## config.mk

```make
export PLATFORM = ihp-sg13g2
export DESIGN_NAME = wifi_tx_puncture_buf
export DESIGN_NICKNAME = d
export VERILOG_FILES = /design/src/rtl/wifi_tx_pkg.sv /design/src/rtl/wifi_tx_bit_fifo.sv /design/src/rtl/wifi_tx_puncture_buf.sv
export SDC_FILE = /design/constraint.sdc
export NUM_CORES = 1
export LEC_CHECK = 0
export BUFFER_PORTS_ARGS = -buffer_cell sg13g2_buf_4
export CAP_MARGIN = 15
export CORE_UTILIZATION = 56
export CTS_CLUSTER_SIZE = 5
export DETAILED_ROUTE_END_ITERATION = 8
export PLACE_DENSITY_LB_ADDON = 0.12
export SLEW_MARGIN = 10
export SYNTH_ARGS = -nofsm -noshare
export SYNTH_HDL_FRONTEND = slang
export SYNTH_SLANG_ARGS = --single-unit
```

## constraint.sdc

```tcl
create_clock -name clk -period 1.41 [get_ports clk]
set_input_delay 0.141 -clock clk [delete_from_list [all_inputs] [get_ports clk]]
set_output_delay 0.141 -clock clk [all_outputs]
set_load 0.01 [all_outputs]
```

## src/rtl/wifi_tx_pkg.sv

```systemverilog
// Shared definitions for the Wi-Fi TX puncturing buffer: rate codes, FSM
// state encodings, puncture pattern periods and the keep/drop pattern.
package wifi_tx_pkg;

  localparam int unsigned PAT_W = 4;

  typedef enum logic [1:0] {
    RATE_1_2 = 2'b00,
    RATE_2_3 = 2'b01,
    RATE_3_4 = 2'b10,
    RATE_5_6 = 2'b11
  } rate_t;

  typedef enum logic [1:0] {
    ST_IDLE   = 2'd0,
    ST_ACTIVE = 2'd1,
    ST_DONE   = 2'd2
  } state_t;

  localparam logic [PAT_W-1:0] PER_1_2 = PAT_W'(2);
  localparam logic [PAT_W-1:0] PER_2_3 = PAT_W'(4);
  localparam logic [PAT_W-1:0] PER_3_4 = PAT_W'(6);
  localparam logic [PAT_W-1:0] PER_5_6 = PAT_W'(10);

  // Length of the repeating puncture pattern for a code rate.
  function automatic logic [PAT_W-1:0] pat_period(input rate_t r);
    logic [PAT_W-1:0] p;
    case (r)
      RATE_1_2: p = PER_1_2;
      RATE_2_3: p = PER_2_3;
      RATE_3_4: p = PER_3_4;
      default:  p = PER_5_6;
    endcase
    return p;
  endfunction

  // 1 when the coded bit at pattern position pos is transmitted.
  function automatic logic pat_keep(input rate_t r, input logic [PAT_W-1:0] pos);
    logic k;
    case (r)
      RATE_1_2: k = 1'b1;
      RATE_2_3: k = (pos != PAT_W'(3));
      RATE_3_4: k = !((pos == PAT_W'(3)) || (pos == PAT_W'(4)));
      default:  k = !((pos == PAT_W'(3)) || (pos == PAT_W'(4)) ||
                      (pos == PAT_W'(7)) || (pos == PAT_W'(8)));
    endcase
    return k;
  endfunction

endpackage

```

## src/rtl/wifi_tx_bit_fifo.sv

```systemverilog
// Circular single-bit FIFO with registered read data.
// Ports: clk/reset (async active-low); wr/wr_data write request; rd read
// request; wr_acc_c/rd_acc_c combinational accept strobes; rd_data/rd_valid
// registered read result (one cycle after the accepted read); count fill
// level; full; overflow sticky dropped-write flag.
module wifi_tx_bit_fifo #(
  parameter int unsigned DEPTH = 64,
  parameter int unsigned AW    = $clog2(DEPTH)
) (
  input  logic        clk,
  input  logic        reset,
  input  logic        wr,
  input  logic        wr_data,
  input  logic        rd,
  output logic        wr_acc_c,
  output logic        rd_acc_c,
  output logic        rd_data,
  output logic        rd_valid,
  output logic [AW:0] count,
  output logic        full,
  output logic        overflow
);

  logic          mem [DEPTH];
  logic [AW-1:0] wr_ptr;
  logic [AW-1:0] rd_ptr;
  logic [AW:0]   count_next;

  // A read at full frees the slot the concurrent write lands in.
  assign rd_acc_c = rd & (count != '0);
  assign wr_acc_c = wr & (~full | rd_acc_c);

  always_comb begin
    count_next = count;
    case ({wr_acc_c, rd_acc_c})
      2'b10:   count_next = count + (AW+1)'(1);
      2'b01:   count_next = count - (AW+1)'(1);
      default: count_next = count;
    endcase
  end

  // Storage needs no reset.
  always_ff @(posedge clk) begin
    if (wr_acc_c) mem[wr_ptr] <= wr_data;
  end

  // Pointers wrap naturally since DEPTH is a power of two.
  always_ff @(posedge clk or negedge reset) begin
    if (!reset) begin
      wr_ptr   <= '0;
      rd_ptr   <= '0;
      count    <= '0;
      full     <= 1'b0;
      overflow <= 1'b0;
      rd_data  <= 1'b0;
      rd_valid <= 1'b0;
    end else begin
      if (wr_acc_c) wr_ptr <= wr_ptr + AW'(1);
      if (rd_acc_c) begin
        rd_ptr  <= rd_ptr + AW'(1);
        rd_data <= mem[rd_ptr];
      end
      rd_valid <= rd_acc_c;
      count    <= count_next;
      full     <= (count_next == (AW+1)'(DEPTH));
      if (wr & ~wr_acc_c) overflow <= 1'b1;
    end
  end

endmodule

```

## src/rtl/wifi_tx_puncture_buf.sv

```systemverilog
// Buffers convolutionally coded bits and punctures them to the code rate
// latched at frame start.
// Ports: clk; reset (async active-low); valid_in/data_in coded bit input;
// rate code rate; enable downstream read request; valid_out/data_out kept
// bit output (two cycles after the buffer read); finished one-cycle
// end-of-frame pulse; full buffer full; overflow sticky dropped-write flag.
module wifi_tx_puncture_buf
  import wifi_tx_pkg::*;
#(
  parameter int unsigned DEPTH = 64,
  parameter int unsigned AW    = $clog2(DEPTH)
) (
  input  logic       clk,
  input  logic       reset,
  input  logic       valid_in,
  input  logic       data_in,
  input  logic [1:0] rate,
  input  logic       enable,
  output logic       valid_out,
  output logic       data_out,
  output logic       finished,
  output logic       full,
  output logic       overflow
);

  state_t           state;
  state_t           state_next;
  rate_t            rate_q;
  logic [PAT_W-1:0] pat_q;
  logic             keep_q;
  logic             frame_start_c;
  logic             rd_req_c;
  logic             wr_acc_c;
  logic             rd_acc_c;
  logic             rd_data;
  logic             rd_valid;
  logic [AW:0]      count;

  // Reads only drain an open frame; a bit held over from DONE waits for IDLE.
  assign rd_req_c = enable & (state == ST_ACTIVE);

  wifi_tx_bit_fifo #(
    .DEPTH (DEPTH),
    .AW    (AW)
  ) u_fifo (
    .clk      (clk),
    .reset    (reset),
    .wr       (valid_in),
    .wr_data  (data_in),
    .rd       (rd_req_c),
    .wr_acc_c (wr_acc_c),
    .rd_acc_c (rd_acc_c),
    .rd_data  (rd_data),
    .rd_valid (rd_valid),
    .count    (count),
    .full     (full),
    .overflow (overflow)
  );

  // State register.
  always_ff @(posedge clk or negedge reset) begin
    if (!reset) state <= ST_IDLE;
    else        state <= state_next;
  end

  // Next-state logic.
  always_comb begin
    state_next = state;
    case (state)
      ST_IDLE: begin
        if (wr_acc_c || (count != '0)) state_next = ST_ACTIVE;
      end
      ST_ACTIVE: begin
        if (rd_acc_c && !wr_acc_c && (count == (AW+1)'(1))) state_next = ST_DONE;
      end
      ST_DONE: state_next = ST_IDLE;
      default: state_next = ST_IDLE;
    endcase
  end

  // FSM decoded controls.
  always_comb begin
    frame_start_c = 1'b0;
    if ((state == ST_IDLE) && (wr_acc_c || (count != '0))) frame_start_c = 1'b1;
  end

  // Rate latch, pattern position and the keep decision for the bit being read.
  always_ff @(posedge clk or negedge reset) begin
    if (!reset) begin
      rate_q <= RATE_1_2;
      pat_q  <= '0;
      keep_q <= 1'b0;
    end else begin
      if (frame_start_c) begin
        rate_q <= rate_t'(rate);
        pat_q  <= '0;
      end else if (rd_acc_c) begin
        keep_q <= pat_keep(rate_q, pat_q);
        if (pat_q == pat_period(rate_q) - PAT_W'(1)) pat_q <= '0;
        else                                         pat_q <= pat_q + PAT_W'(1);
      end
    end
  end

  // Puncture output stage; data_out holds while nothing is kept.
  always_ff @(posedge clk or negedge reset) begin
    if (!reset) begin
      valid_out <= 1'b0;
      data_out  <= 1'b0;
      finished  <= 1'b0;
    end else begin
      valid_out <= rd_valid & keep_q;
      if (rd_valid & keep_q) data_out <= rd_data;
      finished <= (state_next == ST_DONE);
    end
  end

endmodule
```

## ihp-sg13g2_excerpts/config.mk

```make
# Some lines of ihp-sg13g2/config.mk
# A value set with ?= is a default, which the design's own settings replace.
export DONT_USE_CELLS += \
sg13g2_lgcp_1 \
sg13g2_sighold \
sg13g2_slgcp_1 \
sg13g2_dfrbp_2
export MIN_ROUTING_LAYER    ?= Metal2
export MAX_ROUTING_LAYER    ?= Metal5
```

## ihp-sg13g2_excerpts/tech.lef

```lef
# Some lines of ihp-sg13g2/lef/sg13g2_tech.lef
LAYER Metal2
  TYPE ROUTING ;
  DIRECTION VERTICAL ;
  PITCH 0.48 ;
  WIDTH 0.20 ;
END Metal2
LAYER Metal3
  TYPE ROUTING ;
  DIRECTION HORIZONTAL ;
  PITCH 0.42 ;
  WIDTH 0.20 ;
END Metal3
LAYER Metal4
  TYPE ROUTING ;
  DIRECTION VERTICAL ;
  PITCH 0.48 ;
  WIDTH 0.20 ;
END Metal4
LAYER Metal5
  TYPE ROUTING ;
  DIRECTION HORIZONTAL ;
  PITCH 0.42 ;
  WIDTH 0.20 ;
END Metal5
# Some lines of ihp-sg13g2/lef/sg13g2_stdcell.lef
SITE CoreSite
  CLASS CORE ;
  SIZE 0.48 BY 3.78 ;
END CoreSite
```

## ihp-sg13g2_excerpts/setRC.tcl

```tcl
# Some lines of ihp-sg13g2/setRC.tcl
# Resistance in kohm and capacitance in pF, per um of wire. Final timing uses extracted values instead.
set_layer_rc -layer Metal2 -resistance 2.53519E-03 -capacitance 1.69121E-04
set_layer_rc -layer Metal3 -resistance 1.54329E-03 -capacitance 1.82832E-04
set_layer_rc -layer Metal4 -resistance 6.31424E-04 -capacitance 1.66454E-04
set_layer_rc -layer Metal5 -resistance 6.84051E-04 -capacitance 8.57431E-05
set_wire_rc -signal -resistance 2.07259E-03 -capacitance 1.73072E-04
set_wire_rc -clock -resistance 2.48603E-03 -capacitance 1.44812E-04
```

## ihp-sg13g2_excerpts/cells.lib

```liberty
/* Excerpt of the cell library that the flow read, with its values unchanged. Cells: for some kinds
   of gate, the type with the most instances after synthesis of the first run. Some cells of the
   worst setup path after layout of the first run are included. Delay tables are given for some arcs
   of that path, cut to the rows and columns near its slews and loads. Of an arc's conditions, only
   those that set its delay on the path are kept. Further tables are examples, with their first few
   index points only. Other cells, attributes and tables are omitted. */
/* ihp-sg13g2/lib/sg13g2_stdcell_typ_1p20V_25C.lib */
library (sg13g2_stdcell_typ_1p20V_25C) {
  delay_model : table_lookup;
  capacitive_load_unit (1,pf);
  leakage_power_unit : "1pW";
  time_unit : "1ns";
  voltage_unit : "1V";
  input_threshold_pct_fall : 50;
  input_threshold_pct_rise : 50;
  nom_temperature : 25;
  nom_voltage : 1.2;
  output_threshold_pct_fall : 50;
  output_threshold_pct_rise : 50;
  slew_lower_threshold_pct_fall : 20;
  slew_lower_threshold_pct_rise : 20;
  slew_upper_threshold_pct_fall : 80;
  slew_upper_threshold_pct_rise : 80;
  operating_conditions (sg13g2_stdcell_typ_1p20V_25C) {
    process : 1;
    temperature : 25;
    voltage : 1.2;
  }
  lu_table_template (TIMING_DELAY_7x7ds1) {
    variable_1 : input_net_transition;
    variable_2 : total_output_net_capacitance;
  }
  power_lut_template (passive_POWER_7x1ds1) {
    variable_1 : input_transition_time;
  }
  cell (sg13g2_a21o_2) {
    area : 14.5152;
    pin (X) {
      direction : "output";
      function : "((A1*A2)+B1)";
      timing () {
        related_pin : "B1";
        timing_sense : positive_unate;
        timing_type : combinational;
        when : "(A1 * !A2)";
        cell_fall (TIMING_DELAY_7x7ds1) {
          index_1 ("0.0966, 0.174");
          index_2 ("0.001, 0.0468");
          values ( \
            "0.149941, 0.227516", \
            "0.178189, 0.256936" \
          );
        }
      }
    }
    pin (A1) {
      direction : "input";
      capacitance : 0.00289873;
    }
    pin (A2) {
      direction : "input";
      capacitance : 0.00289238;
    }
    pin (B1) {
      direction : "input";
      capacitance : 0.00274853;
    }
  }
  cell (sg13g2_buf_1) {
    area : 7.2576;
    cell_leakage_power : 110.317;
    pin (X) {
      direction : "output";
      function : "A";
    }
    pin (A) {
      direction : "input";
      capacitance : 0.00226339;
    }
  }
  cell (sg13g2_buf_8) {
    area : 23.5872;
    pin (X) {
      direction : "output";
      function : "A";
      timing () {
        related_pin : "A";
        timing_sense : positive_unate;
        timing_type : combinational;
        cell_rise (TIMING_DELAY_7x7ds1) {
          index_1 ("0.0966, 0.174");
          index_2 ("0.001, 0.1872");
          values ( \
            "0.0936785, 0.167695", \
            "0.118276, 0.194256" \
          );
        }
      }
    }
    pin (A) {
      direction : "input";
      capacitance : 0.00856578;
    }
  }
  cell (sg13g2_dfrbpq_1) {
    area : 48.9888;
    cell_leakage_power : 510.516;
    pin (Q) {
      direction : "output";
      function : "IQ";
    }
    pin (CLK) {
      direction : "input";
      capacitance : 0.00276968;
      internal_power () {
        rise_power (passive_POWER_7x1ds1) {
          index_1 ("0.0186, 0.0966");
          values ( \
            "0.0110468, 0.0106605" \
          );
        }
      }
    }
    pin (D) {
      direction : "input";
      capacitance : 0.00141962;
    }
    pin (RESET_B) {
      direction : "input";
      capacitance : 0.00508666;
    }
    ff (IQ,IQN) {
      clear : "RESET_B'";
      clocked_on : "CLK";
      next_state : "D";
    }
  }
  cell (sg13g2_dfrbpq_2) {
    area : 50.8032;
    pin (Q) {
      direction : "output";
      function : "IQ";
      timing () {
        related_pin : "CLK";
        timing_sense : non_unate;
        timing_type : rising_edge;
        cell_rise (TIMING_DELAY_7x7ds1) {
          index_1 ("0.0186, 0.0966, 0.174");
          index_2 ("0.001, 0.0468, 0.078");
          values ( \
            "0.167479, 0.239245, 0.282804", \
            "0.205028, 0.276785, 0.320311", \
            "0.230715, 0.302456, 0.345941" \
          );
        }
      }
    }
    pin (CLK) {
      direction : "input";
      capacitance : 0.00277906;
    }
    pin (D) {
      direction : "input";
      capacitance : 0.00142328;
    }
    pin (RESET_B) {
      direction : "input";
      capacitance : 0.00513072;
    }
    ff (IQ,IQN) {
      clear : "RESET_B'";
      clocked_on : "CLK";
      next_state : "D";
    }
  }
  cell (sg13g2_mux2_1) {
    area : 18.144;
    cell_leakage_power : 246.339;
    pin (X) {
      direction : "output";
      function : "(!S*A0)+(S*A1)";
    }
    pin (A0) {
      direction : "input";
      capacitance : 0.00278055;
    }
    pin (A1) {
      direction : "input";
      capacitance : 0.00288461;
    }
    pin (S) {
      direction : "input";
      capacitance : 0.00505031;
    }
  }
  cell (sg13g2_nand2_1) {
    area : 7.2576;
    cell_leakage_power : 81.2456;
    pin (Y) {
      direction : "output";
      function : "!(A*B)";
      timing () {
        related_pin : "B";
        timing_sense : negative_unate;
        timing_type : combinational;
        cell_fall (TIMING_DELAY_7x7ds1) {
          index_1 ("0.0186, 0.0966");
          index_2 ("0.001, 0.0234, 0.039");
          values ( \
            "0.0350609, 0.128175, 0.191859", \
            "0.0596944, 0.16506, 0.229528" \
          );
        }
      }
    }
    pin (A) {
      direction : "input";
      capacitance : 0.00288593;
    }
    pin (B) {
      direction : "input";
      capacitance : 0.00297812;
    }
  }
  cell (sg13g2_nor3_2) {
    area : 16.3296;
    pin (Y) {
      direction : "output";
      function : "!(A+B+C)";
      timing () {
        related_pin : "A";
        timing_sense : negative_unate;
        timing_type : combinational;
        cell_rise (TIMING_DELAY_7x7ds1) {
          index_1 ("0.0186, 0.0966, 0.174");
          index_2 ("0.001, 0.0468");
          values ( \
            "0.0698204, 0.274513", \
            "0.0948904, 0.301871", \
            "0.109775, 0.323608" \
          );
        }
      }
    }
    pin (A) {
      direction : "input";
      capacitance : 0.00575969;
    }
    pin (B) {
      direction : "input";
      capacitance : 0.0057518;
    }
    pin (C) {
      direction : "input";
      capacitance : 0.00557185;
    }
  }
}
```

# Word level (Yosys, flattened, before mapping)
# Memories as Yosys holds them, arrays and structs flattened. A register that Yosys moved wholly into a read port is not among the register bits.
# Index checks and enable logic that the tools add are counted.
# word_totals
ramBits	64
mem_count	1
latchBits	0
ff_bits	34
mem_bits_ro	0
out_inout_bits	5
# mem_list
name	depth	word_bits	rd	rd_clocked_by_memory_dff	write_ports	line	rtl
u_fifo.mem	64	1	1	1	1	wifi_tx_bit_fifo.sv:24	logic mem [DEPTH];
# op_classes
bitwise_logic	9
mul	0
n_eq_ne	14
muxes	14
magnitude_cmp	0
n_div	0
reduce_logical	16
shift	0
n_addsub	6
# ops
op	count
two-way mux 4 bit	5
one-hot mux 7 bit (2 select lines)	1
adder 6 x 1 -> 6 bit, second input constant	2
one-hot mux 4 bit (3 select lines)	1
equality test 4 x 3 -> 1 bit, second input constant	2
adder 7 x 1 -> 7 bit, second input constant	1
equality test 7 x 1 -> 1 bit, second input constant	1
equality test 7 bit, second input constant	1
nonzero test 7 bit	1
subtractor 7 x 1 -> 7 bit, second input constant	1
equality test 2 x 1 -> 1 bit, second input constant	3
equality test 2 bit, second input constant	3
bitwise AND 1 bit	5
adder 4 x 1 -> 4 bit, second input constant	1
equality test 4 x 2 -> 1 bit, second input constant	1
equality test 4 bit	1
equality test 4 bit, second input constant	1
logical NOT 1 bit	4
logical NOT 2 bit	2
logical OR 1 bit	4
two-way mux 2 bit	2
!= test 4 x 2 -> 1 bit, second input constant	1
one-hot mux 2 bit (2 select lines)	1
subtractor 4 x 1 -> 4 bit, second input constant	1
other kinds (7)	13

# Logic depth before layout (Yosys ltp)
# Gate-level depths: netlist of the first run.
# logic_depth
ltp_word	14
depth_mapped	10
depth_no_buf	7

# By module
# A second synthesis of the first run with hierarchy kept.
# unflattened
cells_unflattened	493
area_unflattened_um2	9657.9
# modules_own_cells
mod	instances	seq_area_each_um2	cells_per_inst	area_each_um2
wifi_tx_bit_fifo	1	4262.0	428	8542.0
wifi_tx_puncture_buf	1	538.9	65	1115.9

# Worst setup path before layout of the first run
# OpenSTA, ideal clock, no wires.
# synth_timing
kind	flip-flop to flip-flop
startpoint	reg u_fifo.count[4]
endpoint	mem u_fifo.mem[39]
arrival_ns	1.267
setup_ns	0.122
stages_incl_launch_ff	11
synth_period_minus_slack_ns	1.389
path_slack_ns	0.021
n_path_buf	3
cell_sequence	dfrbpq_1 buf_8 nor3_2 a21o_1 buf_8 inv_8 o21ai_1 nor3_2 buf_4 nand2_1 mux2_1
# synth_between
elab_chain_cells	6
# synth_rtl
item	line	rtl
start, declared	wifi_tx_bit_fifo.sv:19	output logic [AW:0] count,
start signal, assigned	wifi_tx_bit_fifo.sv:64	count <= count_next;
nonzero test 7 bit	wifi_tx_bit_fifo.sv:30	assign rd_acc_c = rd & (count != '0);
bitwise AND 1 bit	wifi_tx_bit_fifo.sv:30	
net rd_acc_c	wifi_tx_puncture_buf.sv:34	logic rd_acc_c;
bitwise OR 1 bit	wifi_tx_bit_fifo.sv:31	assign wr_acc_c = wr & (~full | rd_acc_c);
bitwise AND 1 bit	wifi_tx_bit_fifo.sv:31	
two-way mux 1 bit	wifi_tx_bit_fifo.sv:44	if (wr_acc_c) mem[wr_ptr] <= wr_data;
two-way mux 1 bit (not written as such)	wifi_tx_bit_fifo.sv:44	
end, declared	wifi_tx_bit_fifo.sv:24	
# The timed path passes the listed nets, and every way through them passes these cells.

# Final worst setup path of the first run
# layout_timing
startpoint	reg state[0]
endpoint	mem u_fifo.mem[30]
# layout_between
elab_chain_cells	7
# layout_rtl
item	line	rtl
start, declared	wifi_tx_puncture_buf.sv:26	state_t state;
start signal, assigned	wifi_tx_puncture_buf.sv:63	else state <= state_next;
equality test 2 x 1 -> 1 bit	wifi_tx_puncture_buf.sv:40	assign rd_req_c = enable & (state == ST_ACTIVE);
bitwise AND 1 bit	wifi_tx_puncture_buf.sv:40	
bitwise AND 1 bit	wifi_tx_bit_fifo.sv:30	
net rd_acc_c	wifi_tx_puncture_buf.sv:34	
bitwise OR 1 bit	wifi_tx_bit_fifo.sv:31	
bitwise AND 1 bit	wifi_tx_bit_fifo.sv:31	
two-way mux 1 bit	wifi_tx_bit_fifo.sv:44	
two-way mux 1 bit (not written as such)	wifi_tx_bit_fifo.sv:44	
# The timed path passes the listed nets, and every way through them passes these cells.

# Cells and area after synthesis of the first run, for the excerpt's cell types
# synth_cell_usage
cell	count	area_um2
dfrbpq_1	98	4800.9
mux2_1	74	1342.7
nand2_1	70	508.0
buf_1	28	203.2
nor3_2	8	130.6
buf_8	2	47.2
types not in the excerpt (26)	196	2324.0
all cells	476	9356.6

# Slew, load and delay along the final worst setup path of the first run
# Extracted parasitics: loads include the wires, and delays are computed at the effective capacitance, not at the whole load.
# layout_launch
kind	flip-flop to flip-flop
launch_clk_at_ns	0.3361
# layout_path_arcs
cell	pins	edges	wire_delay_in_ns	input_slew_ns	fanout	output_load_pF	cell_delay_ns	out_arrival_ns
dfrbpq_2	CLK->Q	rise->rise	0.0000	0.0368	3	0.0109	0.1917	0.5277
nand3b_1	B->Y	rise->fall	0.0001	0.0363	2	0.0111	0.1241	0.6519
a21o_2	B1->X	fall->fall	0.0002	0.1146	4	0.0349	0.2136	0.8658
inv_8	A->Y	fall->rise	0.0006	0.0800	3	0.0120	0.0325	0.8988
buf_1	A->X	rise->rise	0.0001	0.0247	1	0.0048	0.0634	0.9624
o21ai_1	A2->Y	rise->fall	0.0000	0.0291	2	0.0062	0.0647	1.0272
buf_2	A->X	fall->fall	0.0000	0.0574	2	0.0189	0.1032	1.1304
nor3_2	A->Y	fall->rise	0.0004	0.0416	1	0.0110	0.1220	1.2527
buf_8	A->X	rise->rise	0.0001	0.1183	8	0.0719	0.1284	1.3812
nand2_1	B->Y	rise->fall	0.0014	0.0505	1	0.0057	0.0656	1.4482
mux2_1	S->X	fall->rise	0.0000	0.0793	1	0.0017	0.1436	1.5919
# layout_path_end
arrival_ns	1.5919
required_ns	1.6319
path_slack_ns	0.0400

==> results.toml, run 1 <==
[detailed_routing]
vias = 3590
drc = 0
drt-wirelength-per-cell_um = 24.15
ant_nets = 0
wirelength_um = 14880
first_pass_iters = 4
drt_iter0_markers = 126
routed_via_density = 5.828

[yosys]
synth_top_cell_by_area = "dfrbpq_1"
synthXorXnorAreaFrac_pct = 2.637
ys_seq_area_share_pct = 51.31
yosys_warnings = 1
ys.flop_type = "dfrbpq_1"
synth.top_cell.area_share_pct = 51.31
syn_inst = 476
synthMuxAreaShare_pct = 20.46
synth.distinct_cells = 32
yosysMostFrequentCell = "dfrbpq_1"
synth_compound_area_share_pct = 4.438
netlist_top_cells_area = "dfrbpq_1 (51%), mux2_1 (14%), mux4_1 (6.1%), nand2_1 (5.4%), buf_1 (2.2%)"
netlist_area_mm2 = 0.009357
ys_top_cells_by_count = "dfrbpq_1 (98), mux2_1 (74), nand2_1 (70)"
synth_seq_cells = 98
synth_simple_gate_area_share_pct = 16.44
synth_comb_area_leader = "multiplexers"
avgSynthCellArea_um2 = 19.66

[job]
drv_cap = 0

[floorplanning]
ios = 12
coreArea_mm2 = 0.01605
die_h_um = 164.3
initial_core_util_pct = 58.31
nWellTaps = 0
fp.dieW_um = 164.3
dieArea_mm2 = 0.02698
rows = 33

[clock_tree]
cts.path.max_buffers = 2
clockRootBuffer = "buf_4"
cts_tree = "built"
cts_buffers = 17
clkTransAtPathRegs_ps = 40
clk_latency_ps = 340
clock-sinks = 98
h-tree-depth = 4

[place]
placed_area_mm2 = 0.01015
portBuffers = 11
dp_hpwl_um = 11140
globalplace.congestion = 0.4355

[setup_path]
cp.required_ps = 1630
path_class = "reg -> reg"
r2r_cells = 10
crit_fanout = 8
cp.arrival_ps = 1590
end_kind = "flip-flop"
worstSetupStartpointType = "flip-flop"
rrSetupSlack_ps = 40
r2r_end = "u_fifo.mem[30]"
rr_startpoint = "state[0]"

[timing]
slew_viol_final = 0
fin_crit_sh_pct = 97.16
drv_fanout = 1
hold_violations = 0
setup_viol = 0
rsz0062_at_grt = "yes"
worst_pin_slew_ps = 411.2
period_needed_ps = 1370
setup-tns-final_ps = 0
timing.hold.ws_ps = 151.7
clock_skew_ps = 5.096
relSlewSlack_pct = 83.60
max_freq_ghz = 0.7299

[hold_path]
hold_end = "u_fifo.mem[54]"
hold_path_startpoint = "data_in"
holdPathStages = 3
min_path_type = "in -> reg"

[power]
power.internal_w = 0.007530
seq_power_share_pct = 55.2
clkPwrFrac_pct = 16.1
total_leakage_power_nw = 383.1
p_total_w = 0.01000
switching_share_pct = 24.71
power.density_mw_per_mm2 = 911.4
p_sw_w = 0.002472
max-vdd-ir-drop_uv = 11250
power_frac_comb_pct = 28.7

[finish]
drive_above_1_share_pct = 14.94
design_area_mm2 = 0.01097
diodes = 0
fin_nets = 611
area_delta_synth_final_pct = 17.28

[outcome]
violations = "fanout limit"
status = "finished, violations left"

[global_routing]
grt_first_pass_wirelength_um = 24130
overflow = 0
grt_max_degree = 17
grt_usage_pct = 7.845
first_global_vias = 3790
antenna_found_initial = 0
-- worst max-delay path by stage --
stage,startpoint,slack [ps],to,depth (start not counted)
5_1_grt,finished,-80,u_fifo.mem[27],9
3_3_place_gp,enable,-70,u_fifo.mem[8],9
4_1_cts,state[0],2,u_fifo.mem[29],7
2_1_floorplan,u_fifo.count[4],20,u_fifo.mem[39],10
6_report,state[0],40,u_fifo.mem[30],10
3_5_place_dp,enable,-140,u_fifo.mem[24],9
-- flip-flops by register name (all words and copies together) (netlist names) --
name	cells
u_fifo.rd_ptr	6
u_fifo.count	7
rate_q	2
u_fifo.rd_data	1
keep_q	1
u_fifo.wr_ptr	6
data_out	1
u_fifo.mem	64
valid_out	1
u_fifo.overflow	1
u_fifo.full	1
state	1
finished	1
u_fifo.rd_valid	1
pat_q	4
-- layout by cell type, fill, tap and decap left out, types with 2 or more instances in the layout --
cell,count
a21o_1,3
a21oi_1,8
a221oi_1,5
a22oi_1,6
and2_1,13
and3_1,2
buf_1,50
buf_2,7
buf_4,16
buf_8,24
dfrbpq_1,97
dlygate4sd3_1,4
inv_1,29
mux2_1,74
mux4_1,15
nand2_1,38
nand2_2,32
nand2b_1,5
nand3_1,8
nand3b_1,3
nand4_1,4
nor2_1,27
nor2b_1,19
nor3_1,8
nor3_2,9
nor4_1,4
o21ai_1,17
or2_1,3
tiehi,64
xnor2_1,14
xor2_1,3
-- kinds of logic after synthesis --
| logic type | after synthesis |
|---|---|
| AND/OR/NAND/NOR | 177 |
| flip-flops | 98 |
| multiplexers | 89 |
| buffers and inverters | 54 |
| AO/OA/AOI/OAI | 40 |
| XOR/XNOR | 17 |
| other | 1 |
-- power by group through the flow --
stage               Clock (W)  Combinational, W  Sequential, W
floorplan                   0           0.00228        0.00530
global placement            0           0.00264        0.00554
detailed placement          0           0.00271        0.00557
CTS                   0.00163           0.00274        0.00553
global route          0.00174           0.00310        0.00562
finish                0.00161           0.00287        0.00552
-- per-stage QoR --
stage	cells	worst slack, ps	util, %
6_report	616	40.03	68.39
5_1_grt	616	-82.21	68.39
4_1_cts	607	1.664	66.55
3_5_place_dp	573	-140.2	63.27
3_3_place_gp	573	-69.57	63.27
2_1_floorplan	539	20.83	-
-- what timing repair did --
action	4_1_cts	5_1_grt
endpoints found under the setup margin	9	64
endpoints found under the hold margin	2	4
resized for setup	1	43
gates cloned	0	0
setup buffers	1	7
hold buffers	2	2
pin swaps	1	6
-- per-layer routing --
layer	wire (µm)	part of all wire, %	track usage [%]	vias up
Metal2	8252	55	19.68	1614
Metal4	174	1.2	0	0
Metal3	6449	43	12.44	48
Metal5	0	0	0	-
Metal1	-	-	-	1928
-- final cells by class --
type                    instances  area, µm²
fillers                       741       5073
flip-flops and latches         98       4803
multi-input cells             323       4240
repair buffers                 84      898.1
tie cells                      64      464.5
clock buffers                  17      391.9
inverters                      16      99.79
clock inverters                14      76.20
-- worst max-delay path, cell delays in order (launching register included) --
cell	delay (ps)
dfrbpq_2	190
nand3b_1	120
a21o_2	210
inv_8	30
buf_1	60
o21ai_1	60
buf_2	100
nor3_2	120
buf_8	130
nand2_1	70
mux2_1	140
Power figures use the tool's default switching activity.
==> run 2: changes to the inputs <==
--- a/config.mk
+++ b/config.mk
@@ -5,11 +5,11 @@
 export SDC_FILE = /design/constraint.sdc
 export NUM_CORES = 1
 export LEC_CHECK = 0
-export BUFFER_PORTS_ARGS = -buffer_cell sg13g2_buf_4
 export CAP_MARGIN = 15
 export CORE_UTILIZATION = 56
 export CTS_CLUSTER_SIZE = 5
 export DETAILED_ROUTE_END_ITERATION = 8
+export DONT_BUFFER_PORTS = 1
 export PLACE_DENSITY_LB_ADDON = 0.12
 export SLEW_MARGIN = 10
 export SYNTH_ARGS = -nofsm -noshare
==> results.toml, run 2 (same netlist as run 1, synthesis figures left out) <==
[outcome]
status = "finished, violations left"
violations = "fanout limit"

[place]
pre_cts_slack_ps = -97.96
portBuffers = 0
dp_hpwl_um = 10250
place_inst = 541
globalplace.congestion = 0.4355
placed_area_mm2 = 0.009863

[job]
drv_cap = 0

[power]
power.density_mw_per_mm2 = 922.9
total_leakage_power_nw = 393.9
max-vdd-ir-drop_uv = 11280
p_total_w = 0.01003

[finish]
final_cell_mix = "dfrbpq_1 (97), mux2_1 (74), tiehi (64), buf_1 (54), nand2_1 (49)"
top_register = "u_fifo.mem"
final_common_cell = "dfrbpq_1"
fin_nets = 604
area_delta_synth_final_pct = 16.15
largest_reg_flops = 64
fill_cells = 722
layout.cells.non_filler = 609
reg_top3 = "u_fifo.mem x64, u_fifo.count x7"
diodes = 0
drive_above_1_share_pct = 11.99
design_area_mm2 = 0.01087

[timing]
setup_viol = 0
max_freq_ghz = 0.7410
fin_crit_sh_pct = 95.71
worst_pin_slew_ps = 370.0
worst_slack_ps = 60.55
hold_violations = 0
clock_skew_ps = 2.782
slew_viol_final = 0
relSlewSlack_pct = 85.24
drv_fanout = 1
period_needed_ps = 1349
rsz0062_at_grt = "yes"

[setup_path]
crit_fanout = 8
path_class = "reg -> reg"
end_kind = "flip-flop"
cp.required_ps = 1630
worstSetupStartpointType = "flip-flop"
cp.arrival_ps = 1570

[detailed_routing]
wirelength_um = 15640
ant_nets = 0
first_pass_iters = 4
drt-wirelength-per-cell_um = 25.68
drt_iter0_markers = 157
vias = 3579
drc = 0
routed_via_density = 5.877

[floorplanning]
initial_core_util_pct = 58.31
rows = 33
coreArea_mm2 = 0.01605
dieArea_mm2 = 0.02698
ios = 12
nWellTaps = 0
fp.dieW_um = 164.3
die_h_um = 164.3

[global_routing]
first_global_vias = 3692
overflow = 0
grt_max_degree = 65
antenna_found_initial = 0
grt_usage_pct = 7.789
grt_first_pass_wirelength_um = 23800

[clock_tree]
cts_buffers = 17
clk_latency_ps = 330
cts.path.max_buffers = 2
cts_tree = "built"
h-tree-depth = 4
clockRootBuffer = "buf_4"
clkTransAtPathRegs_ps = 40
clock-sinks = 98

[hold_path]
min_path_type = "in -> reg"
## run 2: final timing paths
kind,startpoint,endpoint,slack (ps),cells past startpoint
max,finished,u_fifo.mem[27],60,9
min,valid_in,u_fifo.count[1],60,3
max reg2reg,finished,u_fifo.mem[27],60,9
min reg2reg,u_fifo.rd_valid,valid_out,280,1
max in group asynchronous,reset,data_out,420,4
min in group asynchronous,reset,u_fifo.rd_ptr[4],490,2
## run 2: area by class of cell
type                    instances  area, µm²  area share [%]
tie cells                      64      464.5           4.274
flip-flops and latches         98       4803           44.19
inverters                      16      99.79          0.9182
repair buffers                 77      812.9           7.479
multi-input cells             323       4220           38.83
clock buffers                  17      391.9           3.606
clock inverters                14      76.20          0.7012
## run 2: metal layers
metal   GRT usage [%]  part of all wire [%]  vias up  routed length, µm
Metal1              -                     -     1924                  -
Metal2          19.19                    54     1586               8426
Metal3          12.55                    43       67               6682
Metal4         0.1017                   3.2        2                499
Metal5              0                  0.19        -                 29
## run 2: timing repair
item | CTS | global route
hold endpoints to repair | 104 | 0
hold buffers | 5 | 0
pin swaps | 3 | 10
setup buffers | 5 | 10
resized for setup | 1 | 34
setup endpoints to repair | 19 | 61
## run 2: worst max-delay path: stages, from the launching register on
cell	delay, ps
dfrbpq_1	180
nand3b_1	130
a21o_2	200
inv_8	30
o21ai_1	60
buf_2	100
nor3_2	170
buf_8	160
nand2_2	60
mux2_1	140
## run 2: report_power, final
part	total [W]	internal [W]	switching (W)
Sequential	0.00555	0.00505	0.000504
Combinational	0.00288	0.00161	0.00127
Clock	0.00160	0.000886	0.000714
Total	0.0100	0.00754	0.00249
## run 2: stage by stage
| stage | TNS, ps | hold WS [ps] | util (%) |
|---|---|---|---|
| 6_report | 0 | 60.89 | 67.73 |
| 5_1_grt | -711.8 | 59.16 | 67.73 |
| 4_1_cts | 0 | 42.86 | 65.30 |
| 3_5_place_dp | -940.0 | 255.6 | 61.47 |
| 3_3_place_gp | -353.8 | 252.3 | 61.47 |
| 2_1_floorplan | 0 | 238.0 | - |
==> run 3: changes to the inputs <==
==> constraint.sdc (replaced) <==
create_clock -name clk -period 1.2 [get_ports clk]
set_input_delay 0.12 -clock clk [delete_from_list [all_inputs] [get_ports clk]]
set_output_delay 0.12 -clock clk [all_outputs]
set_load 0.01 [all_outputs]
==> results.toml, run 3 (same netlist as run 1, synthesis figures left out) <==
[timing]
hold_violations = 0
drv_fanout = 2
fin_crit_sh_pct = 114.4
slew_viol_final = 0
relSlewSlack_pct = 83.30
setup-tns-final_ps = -6860
worst_slack_ps = -172.3
max_freq_ghz = 0.7287
rsz0062_at_grt = "yes"
setup_viol = 73
clock_skew_ps = 2.939
worst_pin_slew_ps = 418.6
period_needed_ps = 1372

[floorplanning]
coreArea_mm2 = 0.01605
dieArea_mm2 = 0.02698
rows = 33
fp.dieW_um = 164.3
ios = 12
die_h_um = 164.3
nWellTaps = 0
initial_core_util_pct = 58.31

[global_routing]
metal3_usage_pct = 12.51
antenna_found_initial = 0
first_global_vias = 3786
grt_max_degree = 65
grt_usage_pct = 8.136
metal2_usage_pct = 20.92
grt.busiest_layer = "Metal2"
overflow = 0
metal4_usage_pct = 0
grt_first_pass_wirelength_um = 24720

[finish]
top_register = "u_fifo.mem"
diodes = 0
fill_cells = 708
area_delta_synth_final_pct = 21.37
final_common_cell = "dfrbpq_1"
final_cell_mix = "dfrbpq_1 (96), mux2_1 (74), tiehi (64), buf_1 (54), nand2_2 (50)"
drive_above_1_share_pct = 21.67
fin_nets = 618
reg_top3 = "u_fifo.mem x64, u_fifo.count x7"
largest_reg_flops = 64

[place]
dp_hpwl_um = 11030
globalplace.congestion = 0.4355
pre_cts_slack_ps = -222.8
portBuffers = 0

[power]
power_frac_comb_pct = 31.2
power.internal_w = 0.009105
p_sw_w = 0.003054
max-vdd-ir-drop_uv = 11960
total_leakage_power_nw = 370.0
clkPwrFrac_pct = 15.5
power.density_mw_per_mm2 = 1071
seq_power_share_pct = 53.4
switching_share_pct = 25.12

[setup_path]
r2r_cells = 10
crit_fanout = 4
cp.required_ps = 1420
path_class = "reg -> reg"
cp.arrival_ps = 1590
worstSetupStartpointType = "flip-flop"
end_kind = "flip-flop"

[clock_tree]
clkTransAtPathRegs_ps = 40
clockRootBuffer = "buf_4"
cts_tree = "built"
h-tree-depth = 4
clock-sinks = 98
cts.path.max_buffers = 2
clk_latency_ps = 340
cts_buffers = 17

[detailed_routing]
first_pass_iters = 6
drt_iter0_markers = 173
vias = 3720
drc = 0
routed_via_density = 5.971
drt-wirelength-per-cell_um = 25.31
wirelength_um = 15770
ant_nets = 0

[hold_path]
min_path_type = "in -> reg"
holdPathStages = 2

[outcome]
status = "finished, violations left"
violations = "fanout limit, setup timing"

[job]
drv_cap = 0
-- run 3: metrics by stage --
step / instances / hold slack (ps) / utilization (%) / power, W / instance area [µm²]
6_report: 623 / 42.16 / 70.77 / 0.01216 / 11360
5_1_grt: 623 / 23.84 / 70.77 / 0.01273 / 11360
4_1_cts: 612 / -73.56 / 69.23 / 0.01204 / 11110
3_5_place_dp: 569 / 239.3 / 63.41 / 0.009877 / 10180
3_3_place_gp: 569 / 240.7 / 63.41 / 0.009759 / 10180
2_1_floorplan: 539 / 217.0 / - / 0.008967 / 9867
-- run 3: cell type report --
| type | count | area, µm² | share of cell area (%) |
|---|---|---|---|
| Inverter | 16 | 99.79 | 0.8787 |
| Clock inverter | 14 | 76.20 | 0.6710 |
| Multi-Input combinational cell | 323 | 4407 | 38.81 |
| Sequential cell | 98 | 4805 | 42.31 |
| Clock buffer | 17 | 391.9 | 3.451 |
| Tie cell | 64 | 464.5 | 4.090 |
| Timing Repair Buffer | 91 | 1112 | 9.794 |
-- run 3: power groups by stage --
stage	combinational, W	sequential (W)	clock [W]
3_5_place_dp	0.00334	0.00653	0
4_1_cts	0.00364	0.00649	0.00190
6_report	0.00379	0.00649	0.00188
2_1_floorplan	0.00274	0.00623	0
3_3_place_gp	0.00327	0.00649	0
5_1_grt	0.00410	0.00659	0.00205
-- run 3: repair_timing --
item	4_1_cts	5_1_grt
setup buffers	8	6
hold buffers	4	1
pin swaps	8	9
cloned	0	0
resized for setup	67	27
setup endpoints to repair	76	85
endpoints found under the hold margin	104	64
-- run 3: critical path, stage by stage (launching register included) --
cell and delay (ps):
dfrbpq_2 180, nand3b_1 130, a21o_2 210, inv_8 30, o21ai_1 50, buf_2 100, nor3_2 130, buf_2 130
buf_8 80, nand2_2 50, mux2_1 150
-- run 3: per-layer routing --
metal	wire (µm)	share of wire (%)	vias to the layer above
Metal5	0	0	-
Metal3	6518	41	104
Metal1	-	-	1945
Metal4	546	3.5	0
Metal2	8707	55	1671
-- run 3: worst paths after layout --
path                                 start                to  slack, ps
max in group asynchronous            reset  u_fifo.rd_ptr[3]        190
min in group asynchronous            reset  u_fifo.rd_ptr[1]        450
hold reg to reg            u_fifo.rd_valid         valid_out        280
setup / recovery                  finished    u_fifo.mem[30]       -170
setup reg to reg                  finished    u_fifo.mem[30]       -170
hold / removal                     data_in    u_fifo.mem[12]         40
